File: config.mk
export PLATFORM = asap7
export DESIGN_NAME = tt_um_addon_ctrl_flat
export DESIGN_NICKNAME = d
export VERILOG_FILES = /design/src/rtl/addon_pkg.sv /design/src/rtl/addon_if.sv /design/src/rtl/addon_adder8.sv /design/src/rtl/tt_um_addon_ctrl.sv /design/src/flat_wrapper.sv
export SDC_FILE = /design/constraint.sdc
export NUM_CORES = 1
export LEC_CHECK = 0
export ABC_AREA = 1
export BUFFER_PORTS_ARGS = -buffer_cell BUFx2_ASAP7_75t_R
export CORE_ASPECT_RATIO = 1.75
export CORE_MARGIN = 1.5
export CORE_UTILIZATION = 45
export CORNER = TC
export CTS_CLUSTER_DIAMETER = 40
export DETAILED_ROUTE_END_ITERATION = 8
export PLACE_DENSITY = 0.72
export SYNTH_ARGS = -nofsm -noshare
export SYNTH_HDL_FRONTEND = slang
export SYNTH_SLANG_ARGS = --single-unit
File: constraint.sdc
# times in ps, capacitances in fF
create_clock -name clk -period 320 [get_ports clk]
set_input_delay 16 -clock clk [delete_from_list [all_inputs] [get_ports clk]]
set_output_delay 16 -clock clk [all_outputs]
set_load 1 [all_outputs]
File: src/rtl/addon_pkg.sv
`default_nettype none
// ============================================================================
// Module      : addon_pkg
// Description : Shared definitions for the accumulate add-on controller:
//               FSM state encoding, bit positions of the control and status
//               fields on the uio bus, and the fixed uio output-enable value.
// Revision    : 1.0 - initial release
// ============================================================================
package addon_pkg;

    typedef enum logic [1:0] {
        ST_IDLE  = 2'd0,
        ST_ACCUM = 2'd1,
        ST_DONE  = 2'd2
    } state_t;

    // Control bits carried on uio_in
    localparam int UIO_OP_VALID = 0;
    localparam int UIO_OP_LAST  = 1;
    localparam int UIO_RES_ACK  = 2;
    localparam int UIO_SAT_MODE = 3;

    // Status bits driven on uio_out
    localparam int STAT_OP_READY  = 4;
    localparam int STAT_RES_VALID = 5;
    localparam int STAT_OVERFLOW  = 6;
    localparam int STAT_DROP_ERR  = 7;

    // Upper nibble of uio is output, lower nibble is input
    localparam logic [7:0] UIO_OE = 8'hF0;

endpackage : addon_pkg
`default_nettype wire

File: src/rtl/addon_if.sv
`default_nettype none
// ============================================================================
// Module      : addon_if
// Description : Pad-side bus of the add-on controller.
//               ena     - design enable
//               ui_in   - 8-bit unsigned operand
//               uio_in  - control: op_valid, op_last, res_ack, sat_mode
//               uo_out  - result register
//               uio_out - status: op_ready, res_valid, overflow, drop_err
//               uio_oe  - uio direction (constant)
//               slave modport is the design side, master the driving side.
// Revision    : 1.0 - initial release
// ============================================================================
interface addon_if;
    logic       ena;
    logic [7:0] ui_in;
    logic [7:0] uio_in;
    logic [7:0] uo_out;
    logic [7:0] uio_out;
    logic [7:0] uio_oe;

    modport slave (
        input  ena, ui_in, uio_in,
        output uo_out, uio_out, uio_oe
    );

    modport master (
        output ena, ui_in, uio_in,
        input  uo_out, uio_out, uio_oe
    );
endinterface : addon_if
`default_nettype wire

File: src/rtl/addon_adder8.sv
`default_nettype none
// ============================================================================
// Module      : addon_adder8
// Description : Combinational 8-bit adder with optional saturation.
//               a, b  - unsigned operands
//               sat   - 1: clamp to 8'hFF on carry, 0: wrap
//               sum   - 8-bit result (clamped or wrapped)
//               carry - carry-out of the 9-bit internal sum
// Revision    : 1.0 - initial release
// ============================================================================
module addon_adder8 (
    input  wire logic [7:0] a,
    input  wire logic [7:0] b,
    input  wire logic       sat,
    output logic      [7:0] sum,
    output logic            carry
);

    logic [8:0] w_full;

    assign w_full = {1'b0, a} + {1'b0, b};
    assign carry  = w_full[8];
    assign sum    = (w_full[8] && sat) ? 8'hFF : w_full[7:0];

endmodule : addon_adder8
`default_nettype wire

File: src/rtl/tt_um_addon_ctrl.sv
`default_nettype none
// ============================================================================
// Module      : tt_um_addon_ctrl
// Description : Streaming accumulator controller. Operands arriving on
//               ui_in are summed (wrap or saturate per operand) until one is
//               flagged last; the total is then presented on uo_out with
//               res_valid until acknowledged.
//               clk   - system clock, rising edge
//               rst_n - synchronous active-low reset
//               bus   - addon_if.slave (ena, ui_in, uio_in, uo_out,
//                       uio_out, uio_oe)
// Revision    : 1.0 - initial release
// ============================================================================
module tt_um_addon_ctrl
    import addon_pkg::*;
(
    input  wire logic clk,
    input  wire logic rst_n,
    addon_if.slave    bus
);

    state_t     r_state;
    logic [7:0] r_acc;
    logic [7:0] r_result;
    logic       r_overflow;
    logic       r_drop_err;
    // Set by every reset edge so op_ready stays low until reset is released
    logic       r_in_reset;

    logic       w_op_valid;
    logic       w_op_last;
    logic       w_res_ack;
    logic       w_sat_mode;
    logic       w_op_ready;
    logic       w_accept;
    logic [7:0] w_sum;
    logic       w_carry;
    logic       w_unused;

    assign w_op_valid = bus.uio_in[UIO_OP_VALID];
    assign w_op_last  = bus.uio_in[UIO_OP_LAST];
    assign w_res_ack  = bus.uio_in[UIO_RES_ACK];
    assign w_sat_mode = bus.uio_in[UIO_SAT_MODE];
    assign w_unused   = &{1'b0, bus.uio_in[7:4]};

    assign w_op_ready = bus.ena && !r_in_reset && (r_state != ST_DONE);
    assign w_accept   = w_op_valid && w_op_ready;

    addon_adder8 u_adder (
        .a     (r_acc),
        .b     (bus.ui_in),
        .sat   (w_sat_mode),
        .sum   (w_sum),
        .carry (w_carry)
    );

    always_ff @(posedge clk) begin
        if (!rst_n) begin
            r_state    <= ST_IDLE;
            r_acc      <= 8'd0;
            r_result   <= 8'd0;
            r_overflow <= 1'b0;
            r_drop_err <= 1'b0;
            r_in_reset <= 1'b1;
        end else begin
            r_in_reset <= 1'b0;
            if (bus.ena) begin
                case (r_state)
                    ST_IDLE: begin
                        // First operand of a transaction loads directly;
                        // it also starts a fresh error/overflow record.
                        if (w_accept) begin
                            r_acc      <= bus.ui_in;
                            r_overflow <= 1'b0;
                            r_drop_err <= 1'b0;
                            if (w_op_last) begin
                                r_result <= bus.ui_in;
                                r_state  <= ST_DONE;
                            end else begin
                                r_state  <= ST_ACCUM;
                            end
                        end
                    end
                    ST_ACCUM: begin
                        if (w_accept) begin
                            r_acc <= w_sum;
                            if (w_carry) begin
                                r_overflow <= 1'b1;
                            end
                            if (w_op_last) begin
                                r_result <= w_sum;
                                r_state  <= ST_DONE;
                            end
                        end
                    end
                    ST_DONE: begin
                        // Operands offered while the result is pending are
                        // lost; flag it even if the ack arrives together.
                        if (w_op_valid) begin
                            r_drop_err <= 1'b1;
                        end
                        if (w_res_ack) begin
                            r_state <= ST_IDLE;
                        end
                    end
                    default: begin
                        r_state <= ST_IDLE;
                    end
                endcase
            end
        end
    end

    always_comb begin
        bus.uio_out                 = 8'h00;
        bus.uio_out[STAT_OP_READY]  = w_op_ready;
        bus.uio_out[STAT_RES_VALID] = (r_state == ST_DONE);
        bus.uio_out[STAT_OVERFLOW]  = r_overflow;
        bus.uio_out[STAT_DROP_ERR]  = r_drop_err;
    end

    assign bus.uo_out = r_result;
    assign bus.uio_oe = UIO_OE;

endmodule : tt_um_addon_ctrl
`default_nettype wire

File: src/flat_wrapper.sv
// flat-port wrapper written by rule: the top's interface ports become plain ports
module tt_um_addon_ctrl_flat import addon_pkg::*;
  (clk, rst_n, bus_ena, bus_ui_in, bus_uio_in, bus_uo_out, bus_uio_out, bus_uio_oe);
  addon_if bus_i ();
  input  wire logic clk;
  input  wire logic rst_n;
  input wire logic [$bits(bus_i.ena)-1:0] bus_ena;
  input wire logic [$bits(bus_i.ui_in)-1:0] bus_ui_in;
  input wire logic [$bits(bus_i.uio_in)-1:0] bus_uio_in;
  output wire logic [$bits(bus_i.uo_out)-1:0] bus_uo_out;
  output wire logic [$bits(bus_i.uio_out)-1:0] bus_uio_out;
  output wire logic [$bits(bus_i.uio_oe)-1:0] bus_uio_oe;
  assign bus_i.ena = bus_ena;
  assign bus_i.ui_in = bus_ui_in;
  assign bus_i.uio_in = bus_uio_in;
  assign bus_uo_out = bus_i.uo_out;
  assign bus_uio_out = bus_i.uio_out;
  assign bus_uio_oe = bus_i.uio_oe;
  tt_um_addon_ctrl u_core (.clk(clk), .rst_n(rst_n), .bus(bus_i));
endmodule
== Yosys cells after proc, flatten, opt, wreduce, memory -nomap -nowiden ==
Cells that the tools add are included.

* Output and inout port bits: 24
* Word-level logic and storage cells: 52
* Input bits: 19
* Register bits: 21

* Eq/ne operators: 10
* $add $sub $neg: 1
* Mux-type cells: 22
* Reduce and logical (&&, ||, !) cells: 13

{| class="wikitable"
|+ Operators with widths
! cell !! count
|-
| 8-bit two-way mux || 7
|-
| 8-bit case mux with 2 select lines || 2
|-
| 2-bit != test, second input constant || 6
|-
| 2-bit two-way mux || 5
|-
| 5-bit AND reduction || 2
|-
| 8-bit by 8-bit adder with 9-bit output || 1
|-
| 4-bit AND reduction || 2
|-
| 2-bit case mux with 3 select lines || 1
|-
| 6-bit AND reduction || 1
|-
| 1-bit two-way mux || 5
|-
| 1-bit logical AND || 4
|-
| 2-bit by 1-bit != test with 1-bit output, second input constant || 2
|-
| 1-bit case mux with 2 select lines || 2
|-
| 2-bit nonzero test || 2
|-
| 2-bit by 1-bit equality test with 1-bit output, second input constant || 1
|-
| 2-bit equality test, second input constant || 1
|-
| 2-bit zero test || 1
|-
| 1-bit zero test || 1
|}

== Depth between registers and ports, before layout ==
Gate-level depths: netlist of run 1.

* Depth in word-level cells: 6
* Mapped depth: 12
* Mapped depth without buffers: 12

== Modules after synthesis ==
A second synthesis of run 1 with hierarchy kept.

* Cell total of the unflattened synthesis: 253
* Area total of the unflattened synthesis: 28.693 sq um

{| class="wikitable"
|+ Modules (own cells, without submodules)
! module !! seq. area each (sq um) !! instances !! area each (sq um) !! cells each
|-
| tt_um_addon_ctrl || 6.124 || 1 || 19.639 || 168
|-
| addon_adder8 || 0.000 || 1 || 9.054 || 85
|}

== Worst setup path before layout of run 1 ==
Ideal clock, no wire load.

* Kind: register to register
* From: reg u_core.r_acc[0]
* To: reg u_core.r_result[2] (netlist: u_core.bus.uo_out[2])
* Setup time: 20.8 ps
* Cell stages (with the launch flop): 12
* Arrival time: 268.0 ps
* Buffers on the path: 0
* Setup slack: 31.3 ps
* Clock period less this slack: 288.7 ps
* Required time: 299.2 ps
* Path through: DFFHQNx1 -> INVx1 -> NAND2x1 -> FAx1 -> INVx1 -> AOI21x1 -> OAI21x1 -> OAI21x1 -> NAND2x2 -> NAND2x1 -> OAI21x1 -> AOI21x1

* Cells in the longest elaborated chain, start to end: 6

{| class="wikitable"
|+ Ends and longest elaborated chain
! item !! RTL line !! source
|-
| from (decl) || tt_um_addon_ctrl.sv:23 || <nowiki>logic [7:0] r_acc;</nowiki>
|-
| from (signal assigned) || tt_um_addon_ctrl.sv:73 || <nowiki>r_acc <= bus.ui_in;</nowiki>
|-
| from (signal assigned) || tt_um_addon_ctrl.sv:86 || <nowiki>r_acc <= w_sum;</nowiki>
|-
| 8-bit by 8-bit adder with 9-bit output * || addon_adder8.sv:21 || <nowiki>assign w_full = {1'b0, a} + {1'b0, b};</nowiki>
|-
| 1-bit logical AND || addon_adder8.sv:23 || <nowiki>assign sum = (w_full[8] && sat) ? 8'hFF : w_full[7:0];</nowiki>
|-
| 8-bit two-way mux * || addon_adder8.sv:23 ||
|-
| 8-bit two-way mux * || tt_um_addon_ctrl.sv:90 || <nowiki>if (w_op_last) begin</nowiki>
|-
| 8-bit two-way mux * || tt_um_addon_ctrl.sv:85 || <nowiki>if (w_accept) begin</nowiki>
|-
| 8-bit case mux with 2 select lines * || tt_um_addon_ctrl.sv:68 || <nowiki>case (r_state)</nowiki>
|-
| to (signal assigned) || tt_um_addon_ctrl.sv:77 || <nowiki>r_result <= bus.ui_in;</nowiki>
|-
| to (signal assigned) || tt_um_addon_ctrl.sv:91 || <nowiki>r_result <= w_sum;</nowiki>
|-
| to (decl) || tt_um_addon_ctrl.sv:24 || <nowiki>logic [7:0] r_result;</nowiki>
|}

Mark *: on every way between the ends. The rest lies on a longest branch, timed or not. The select of a mux whose other input is x is not followed.
A chain may end at the register's enable or synchronous reset.

== Final worst setup path of run 1 ==
* From: reg u_core.r_acc[0]
* To: reg u_core.r_acc[7]

* Cells in the longest elaborated chain, start to end: 5

{| class="wikitable"
|+ Ends and longest elaborated chain
! item !! RTL line
|-
| 8-bit by 8-bit adder with 9-bit output * || addon_adder8.sv:21
|-
| 1-bit logical AND || addon_adder8.sv:23
|-
| 8-bit two-way mux * || addon_adder8.sv:23
|-
| 8-bit two-way mux * || tt_um_addon_ctrl.sv:85
|-
| 8-bit case mux with 2 select lines * || tt_um_addon_ctrl.sv:68
|}

Marks and branches as above.

==> reports/qor.csv, run 1 <==
metric,value,unit
CTS Buf Count,3,
Finish-stage setup viols,0,
total gr overflow,0,
Die Footprint,106,um2
Rel. slew slack,0.608,
Worst Hold Launch,rst_n,
diode count,0,
Final #Nets,256,
Mapped Area,23.3,um2
Sink Count,21,
Worst path slowest cell,DFFHQNx1,
Design Power,173,uW
crit share post-route,0.942,
Die X,8.44,um
"commonest non-fill, non-tap cell in the layout",BUFx2,
via/cell ratio,5.18,
Reg-to-Reg Start,u_core.r_acc[0],
CTS tree,done,
CP Capture Type,flop,
core area,49.6,um2
syn_area_per_cell,0.113,um2
Crit Path Class,reg -> reg,
Die H,12.5,um
Final TNS setup,0,ps
number of max-cap violations,0,
most frequent cells in the layout,"32 x BUFx2, 30 x INVx1, 24 x AOI21x1, 22 x AO21x1, 21 x DFFHQNx1",
fmax,3.32,GHz
Placer Congestion,0.505,
number of H-tree levels,1,
DR pass1 iterations,2,
hold depth,3,
Slew Limit Fails,0,
Synth cell types,27,
share of layout cells above drive strength 1,0.281,
CP Launch Type,flop,
CTS Root Cell,BUFx2,
Cell Pwr Density,6450,mW/mm2
drt total wl,414,um
Post-Syn Instances,207,
"Reg clk slew, reported paths",36,ps
vias in the first global route,1651,
hold endpoint,u_core.r_drop_err,
R2R Path End,u_core.r_acc[7],
measured slew at the worst slew-check pin,126,ps
Initial Util,0.470,
#FFs+latches synth,21,
"Clk Latency, worst-skew pair",47,ps
GRT Util Overall,0.0514,
Worst Path Required,353,ps
# DRC,0,
"Data arrival, critical path",335,ps
register area share after synthesis,0.263,
Max stage delay on crit path,59,ps
number of port buffers,26,
worst-path fanout max,5,
FP Rows,34,
YS warnings,1,
"Cell Chain, Critical Path","INVx1, NAND2x1, FAx1, INVx1, AOI21x1, OAI21x1, OAI21x1, NAND2x2, NAND2x2, OAI21x1, AOI21x1",
unrepaired setup endpoints after global routing,no,
WL per Instance,1.37,um
dpl hpwl,360,um
via count,1570,
Pleak,22.3,nW
clock buffer depth,2,
WP buf/inv,2,
pin count of the biggest net entering global routing,17,
final hold violation count,0,
status,completed,
VDD IR max,1970,uV
Synth-to-Final Area Change,15.3,%
Setup Skew,4.19,ps
antenna-violating nets left,0,
Period minus WS final,302,ps
R2R Setup Slk,18,ps
hold crit path type,in -> reg,
Worst R2R Path Depth,11,
drt first-iter violations,38,
CP top delay family,compound AO/OA/AOI/OAI gates,
global-route wire length before repair,701,um
IO Pins,43,
CP most frequent cell,OAI21x1,
registers in the layout, indices dropped and copies added (netlist names):
name / flops
u_core.bus.uo_out: 8
u_core.r_acc: 8
u_core.r_drop_err: 1
u_core.r_in_reset: 1
u_core.r_overflow: 1
u_core.r_state: 2
through the flow:
stage | area (um2) | std cells | util | setup WS, ps | hold WS, ps
final | 26.9 | 303 | 0.542 | 18.4 | 5.28
after global routing | 26.9 | 303 | 0.542 | 3.93 | 3.98
after CTS | 26.7 | 302 | 0.539 | 1.13 | 4.85
after detailed placement | 26.3 | 296 | 0.531 | 2.63 | 46.3
after global placement | 26.3 | 296 | 0.531 | 7.28 | 45.7
after floorplan | 23.8 | 217 | - | 31.3 | 18.6
worst reg2reg max path, stage delays in order (launching register included):
cell	delay (ps)
DFFHQNx1	59
INVx1	19
NAND2x1	19
FAx1	32
INVx1	18
AOI21x1	16
OAI21x1	16
OAI21x1	26
NAND2x2	24
NAND2x2	25
OAI21x1	18
AOI21x1	14
cell families (layout without fill, tap and decap cells):
family          after synthesis  after routing  synth area share
xor+xnor                      9              9            0.0619
compound gates               65             65             0.296
fa+ha+maj                     2              2            0.0144
flops                        21             21             0.263
simple gates                 56             56             0.222
other cells                   2             12           0.00375
buf+inv                      52             70             0.139
cell usage after synthesis:
library cell / number / area (um2)
AND3x1: 4 / 0.350
TIEHIx1: 1 / 0.0437
DFFHQNx1: 21 / 6.12
INVx1: 30 / 1.31
XNOR2x2: 3 / 0.481
BUFx6f: 1 / 0.146
BUFx2: 15 / 1.09
AND2x2: 7 / 0.612
OAI21x1: 14 / 1.63
AOI21x1: 24 / 2.80
AO22x1: 1 / 0.131
NAND3x1: 1 / 0.160
NAND2x1: 21 / 1.84
BUFx12f: 1 / 0.262
MAJx2: 1 / 0.131
AND4x2: 1 / 0.117
TIELOx1: 1 / 0.0437
INVx5: 2 / 0.204
NOR2x1: 16 / 1.40
OA21x2: 4 / 0.408
AO21x1: 22 / 1.92
INVx2: 1 / 0.0583
BUFx3: 2 / 0.175
FAx1: 1 / 0.204
NAND2x2: 3 / 0.437
OR3x1: 3 / 0.262
XOR2x2: 6 / 0.962
worst max-delay path by stage:
stage / startpoint / to / slack (ps) / depth (start not counted)
floorplan: u_core.r_acc[0] / u_core.bus.uo_out[2] / 31 / 11
global placement: u_core.r_acc[0] / u_core.r_acc[2] / 7 / 11
detailed placement: u_core.r_acc[0] / u_core.r_acc[2] / 3 / 11
CTS: u_core.r_acc[0] / u_core.r_acc[7] / 1 / 11
global route: u_core.r_acc[0] / u_core.r_acc[7] / 4 / 11
finish: u_core.r_acc[0] / u_core.r_acc[7] / 18 / 11
layer usage:
metal / up-vias / track usage / wire length [um]
M2: 811 / 0.100 / 150
M3: 52 / 0.107 / 209
M6: 0 / 0 / 0
M5: 0 / 0.0239 / 26
M1: 685 / - / -
M4: 22 / 0.0179 / 28
M7: - / 0 / 0
final cells by class:
type / instances / area [um2]
Fill cell: 336 / 22.7
Multi-Input combinational cell: 132 / 13.9
Sequential cell: 21 / 6.12
Timing Repair Buffer: 33 / 2.48
Tap cell: 68 / 1.98
Inverter: 33 / 1.57
Tie cell: 12 / 0.525
Clock buffer: 4 / 0.292
power breakdown:
part / total, mW / internal [mW] / leakage [nW] / switching (mW)
registers: 0.0840 / 0.0816 / 4.66 / 0.00243
logic: 0.0533 / 0.0226 / 17.4 / 0.0307
clock network: 0.0359 / 0.0128 / 0.273 / 0.0231
total: 0.173 / 0.117 / 22.3 / 0.0563
timing repair:
item                                   4_1_cts  5_1_grt
gates resized for setup                      0        1
setup endpoints to repair                    0        8
hold buffers                                 2        0
setup buffers                                0        1
endpoints found under the hold margin        6        0
Note: power is estimated with default switching activity, not from simulation.
==> run 2: changes to the inputs <==
--- a/config.mk
+++ b/config.mk
@@ -8,7 +8,6 @@
 export ABC_AREA = 1
 export BUFFER_PORTS_ARGS = -buffer_cell BUFx2_ASAP7_75t_R
 export CORE_ASPECT_RATIO = 1.75
-export CORE_MARGIN = 1.5
 export CORE_UTILIZATION = 45
 export CORNER = TC
 export CTS_CLUSTER_DIAMETER = 40
==> reports/qor.csv, run 2 (same netlist as run 1, synthesis figures left out) <==
metric,value,unit,change
Final #Nets,256,,unchanged
"Clk Latency, worst-skew pair",48,ps,was 47 ps
VDD IR max,2220,uV,was 1970 uV
Setup Skew,3.94,ps,was 4.19 ps
Rel. slew slack,0.611,,was 0.608
via/cell ratio,5.18,,about the same
CP most frequent cell,OAI21x1,,unchanged
number of H-tree levels,1,,unchanged
dpl hpwl,343,um,was 360 um
Die X,7.44,um,was 8.44 um
via count,1571,,"was 1,570"
post-placement cell area,26.3,um2,unchanged
M3 usage,0.123,,was 0.107
Synth-to-Final Area Change,15.3,%,unchanged
CP Capture Type,flop,,unchanged
Reg power frac,0.482,,was 0.485
clock power share,0.212,,was 0.207
gr busiest metal,M3,,unchanged
switch share,0.329,,was 0.325
Sink Count,21,,unchanged
Worst Path Required,354,ps,was 353 ps
measured slew at the worst slew-check pin,124,ps,was 126 ps
Final Non-Filler Cells,303,,unchanged
pin count of the biggest net entering global routing,17,,unchanged
DR pass1 iterations,2,,unchanged
clock buffer depth,2,,unchanged
Die H,11.5,um,was 12.5 um
post-route cell area,26.9,um2,unchanged
Finish-stage setup viols,0,,unchanged
share of layout cells above drive strength 1,0.281,,unchanged
Cell Pwr Density,6480,mW/mm2,was 6450 mW/mm2
CP Launch Type,flop,,unchanged
unrepaired setup endpoints after global routing,no,,unchanged
IO Pins,43,,unchanged
crit share post-route,0.943,,was 0.942
Cells after DPL,296,,unchanged
CTS Root Cell,BUFx2,,unchanged
number of port buffers,26,,unchanged
"Cell Chain, Critical Path","INVx1, NAND2x1, FAx1, INVx1, AOI21x1, OAI21x1, OAI21x1, NAND2x2, NAND2x2, OAI21x1, AOI21x1",,unchanged
status,completed,,unchanged
CP top delay family,compound AO/OA/AOI/OAI gates,,unchanged
Final TNS setup,0,ps,unchanged
final hold violation count,0,,unchanged
FP Rows,34,,unchanged
hold crit path type,in -> reg,,unchanged
sw power,57.3,uW,was 56.3 uW
CTS tree,done,,unchanged
Placer Congestion,0.507,,was 0.505
WL per Instance,1.31,um,was 1.37 um
Max stage delay on crit path,59,ps,about the same
number of max-cap violations,0,,unchanged
WP buf/inv,2,,unchanged
vias in the first global route,1605,,"was 1,651"
Initial Util,0.470,,unchanged
CTS Buf Count,3,,unchanged
"Data arrival, critical path",336,ps,was 335 ps
antenna-violating nets left,0,,unchanged
Crit Path Class,reg -> reg,,unchanged
# DRC,0,,unchanged
fmax,3.32,GHz,about the same
core area,49.6,um2,unchanged
Design Power,174,uW,was 173 uW
M2 Use GR,0.112,,was 0.100
worst-path fanout max,5,,unchanged
total gr overflow,0,,unchanged
Die Footprint,85.7,um2,was 106 um2
"commonest non-fill, non-tap cell in the layout",BUFx2,,unchanged
most frequent cells in the layout,"32 x BUFx2, 30 x INVx1, 24 x AOI21x1, 22 x AO21x1, 21 x DFFHQNx1",,unchanged
Pint,117,uW,about the same
GRT Util Overall,0.0581,,was 0.0514
Period minus WS final,302,ps,about the same
global-route wire length before repair,666,um,was 701 um
drt first-iter violations,29,,was 38
Combinational Power Share,0.306,,was 0.308
M4 Use GR,0.0212,,was 0.0179
Slew Limit Fails,0,,unchanged
drt total wl,396,um,was 414 um
post-layout util,0.542,,unchanged
Worst path slowest cell,DFFHQNx1,,unchanged
"Reg clk slew, reported paths",37,ps,was 36 ps
Pleak,22.3,nW,unchanged
Fillers,309,,was 336
diode count,0,,unchanged
[run 2: cell counts in the layout (fill, tap and decap cells not counted)]
No cell type changed its count.
[run 2: through the flow]
step                      setup slack [ps]  hold slack (ps)
after floorplan                       31.3             18.6
after global placement                6.85             45.5
after detailed placement              3.12             45.8
after CTS                             1.52             3.91
after global routing                  2.51             4.05
final                                 18.4             3.72
[run 2: worst register-to-register path, stage by stage, from the launching register on]
cell,delay (ps)
DFFHQNx1,59
INVx1,19
NAND2x1,19
FAx1,33
INVx1,18
AOI21x1,16
OAI21x1,17
OAI21x1,26
NAND2x2,24
NAND2x2,25
OAI21x1,18
AOI21x1,14
[run 2: layout make-up]
type,count,area [um2],area share
multi-input combinational,132,13.9,0.517
inverter,33,1.57,0.0586
tap,68,1.98,0.0738
sequential,21,6.12,0.228
tie,12,0.525,0.0195
clock buffer,4,0.292,0.0108
timing repair buffer,33,2.48,0.0922
[run 2: power by group through the flow]
stage	clock (mW)	sequential [mW]	combinational (mW)
finish	0.0370	0.0840	0.0532
floorplan	0	0.0877	0.0452
global placement	0	0.0875	0.0521
global route	0.0391	0.0842	0.0561
CTS	0.0370	0.0841	0.0531
detailed placement	0	0.0876	0.0525
[run 2: worst paths after layout]
kind,start,end,slack [ps],cells past startpoint
setup / recovery,u_core.r_acc[0],u_core.r_acc[7],18,11
hold / removal,rst_n,u_core.r_overflow,4,3
setup reg to reg,u_core.r_acc[0],u_core.r_acc[7],18,11
hold reg to reg,u_core.r_drop_err,u_core.r_drop_err,63,2
[run 2: layer usage]
layer	part of all wire	wire, um
M2	0.37	146
M3	0.51	202
M4	0.063	25
M5	0.056	22
M6	0	0
M7	0	0
[run 2: repair_timing]
action                     in CTS  in global routing
setup endpoints to repair       0                  8
hold endpoints to repair        6                  0
setup buffers                   0                  1
resized for setup               0                  1
hold buffers                    2                  0
==> run 3: changes to the inputs <==
--- a/config.mk
+++ b/config.mk
@@ -12,7 +12,8 @@
 export CORNER = TC
 export CTS_CLUSTER_DIAMETER = 40
 export DETAILED_ROUTE_END_ITERATION = 8
-export PLACE_DENSITY = 0.72
+export PLACE_DENSITY = 0.77
+export SLEW_MARGIN = 10
 export SYNTH_ARGS = -nofsm -noshare
 export SYNTH_HDL_FRONTEND = slang
 export SYNTH_SLANG_ARGS = --single-unit
==> reports/qor.csv, run 3 (same netlist as run 1, synthesis figures left out) <==
metric,value,unit,change
wl on M2,141,um,was 146 um
core area,49.6,um2,unchanged
share of layout cells above drive strength 1,0.281,,unchanged
CP Launch Type,flop,,unchanged
final hold violation count,0,,unchanged
# DRC,0,,unchanged
antenna-violating nets left,0,,unchanged
crit share post-route,0.941,,was 0.943
most frequent cells in the layout,"32 x BUFx2, 30 x INVx1, 24 x AOI21x1, 22 x AO21x1, 21 x DFFHQNx1",,unchanged
Pleak,22.3,nW,unchanged
Die Footprint,85.7,um2,unchanged
GRT Util Overall,0.0578,,was 0.0581
CTS Buf Count,3,,unchanged
drt total wl,395,um,was 396 um
Worst Path Required,353,ps,was 354 ps
DP Worst Slack,5.75,ps,was 3.12 ps
Final Non-Filler Cells,303,,unchanged
CTS Root Cell,BUFx2,,unchanged
Die H,11.5,um,unchanged
Final #Nets,256,,unchanged
Slew Limit Fails,0,,unchanged
M4 WL,22,um,was 25 um
CP Capture Type,flop,,unchanged
Period minus WS final,301,ps,was 302 ps
FP Rows,34,,unchanged
Cells after DPL,296,,unchanged
unrepaired setup endpoints after global routing,no,,unchanged
Cell Pwr Density,6460,mW/mm2,was 6480 mW/mm2
hold depth,3,,unchanged
number of H-tree levels,1,,unchanged
Synth-to-Final Area Change,15.3,%,unchanged
hold crit path type,in -> reg,,unchanged
Finish-stage setup viols,0,,unchanged
measured slew at the worst slew-check pin,129,ps,was 124 ps
DR pass1 iterations,2,,unchanged
Placer Congestion,0.488,,was 0.507
"commonest non-fill, non-tap cell in the layout",BUFx2,,unchanged
global-route wire length before repair,671,um,was 666 um
Rel. slew slack,0.596,,was 0.611
"Reg clk slew, reported paths",36,ps,was 37 ps
WL per Instance,1.30,um,was 1.31 um
final worst slack,18.8,ps,was 18.4 ps
fmax,3.32,GHz,about the same
vias in the first global route,1611,,"was 1,605"
drt first-iter violations,17,,was 29
clock buffer depth,2,,unchanged
Crit Path Class,reg -> reg,,unchanged
diode count,0,,unchanged
Worst R2R Path Depth,11,,unchanged
Final TNS setup,0,ps,unchanged
Initial Util,0.470,,unchanged
worst-path fanout max,5,,unchanged
CTS tree,done,,unchanged
number of max-cap violations,0,,unchanged
Sink Count,21,,unchanged
"Data arrival, critical path",334,ps,was 336 ps
VDD IR max,2280,uV,was 2220 uV
M3 WL,209,um,was 202 um
dpl hpwl,342,um,was 343 um
Die X,7.44,um,unchanged
"Clk Latency, worst-skew pair",47,ps,was 48 ps
total gr overflow,0,,unchanged
status,completed,,unchanged
pin count of the biggest net entering global routing,17,,unchanged
via count,1589,,"was 1,571"
Setup Skew,4.18,ps,was 3.94 ps
number of port buffers,26,,unchanged
via/cell ratio,5.24,,was 5.18
IO Pins,43,,unchanged
==> run 3: cell counts in the layout (fill, tap and decap cells not counted) <==
Identical to the previous run, type by type.
==> run 3: path summary, 6_finish.rpt <==
kind | end | startpoint | slack (ps)
max | u_core.r_acc[6] | u_core.r_acc[0] | 19
min | u_core.r_drop_err | rst_n | 5
max reg2reg | u_core.r_acc[6] | u_core.r_acc[0] | 19
min reg2reg | u_core.r_drop_err | u_core.r_drop_err | 63
==> run 3: final cells by class <==
class                      count  area [um2]
sequential                    21        6.12
clock buffer                   4       0.292
multi-input combinational    132        13.9
timing repair buffer          33        2.48
fill                         311        22.7
inverter                      33        1.57
tie                           12       0.525
tap                           68        1.98
==> run 3: layer usage <==
| layer | vias to the layer above | share of wire | global-route usage |
|---|---|---|---|
| M1 | 685 | - | - |
| M2 | 821 | 0.36 | 0.110 |
| M3 | 60 | 0.53 | 0.128 |
| M4 | 23 | 0.056 | 0.0179 |
| M5 | 0 | 0.053 | 0.0229 |
| M6 | 0 | 0 | 0 |
| M7 | - | 0 | 0 |
==> run 3: timing repair <==
action,in CTS,in global routing
endpoints found under the hold margin,6,0
endpoints found under the setup margin,0,8
resized for setup,0,1
setup buffers,0,1
hold buffers,2,0
==> run 3: worst max-delay path: stages (launching register included) <==
cell,delay [ps]
DFFHQNx1,59
INVx1,19
NAND2x1,19
FAx1,32
INVx1,18
AOI21x1,16
OAI21x1,16
OAI21x1,25
NAND2x2,23
NAND2x2,24
OAI21x1,18
AOI21x1,14
==> run 3: per-stage QoR <==
stage	power, mW	hold slack, ps	util	area [um2]
2_1_floorplan	0.133	18.6	-	23.8
3_3_place_gp	0.140	45.6	0.531	26.3
3_5_place_dp	0.140	46.3	0.531	26.3
4_1_cts	0.174	4.70	0.539	26.7
5_1_grt	0.180	3.08	0.542	26.9
6_report	0.174	5.43	0.542	26.9
==> run 3: power breakdown <==
part	leakage, nW	total, mW	switching (mW)	internal (mW)
Combinational	17.4	0.0533	0.0307	0.0226
Sequential	4.66	0.0840	0.00244	0.0816
Clock	0.273	0.0363	0.0235	0.0128
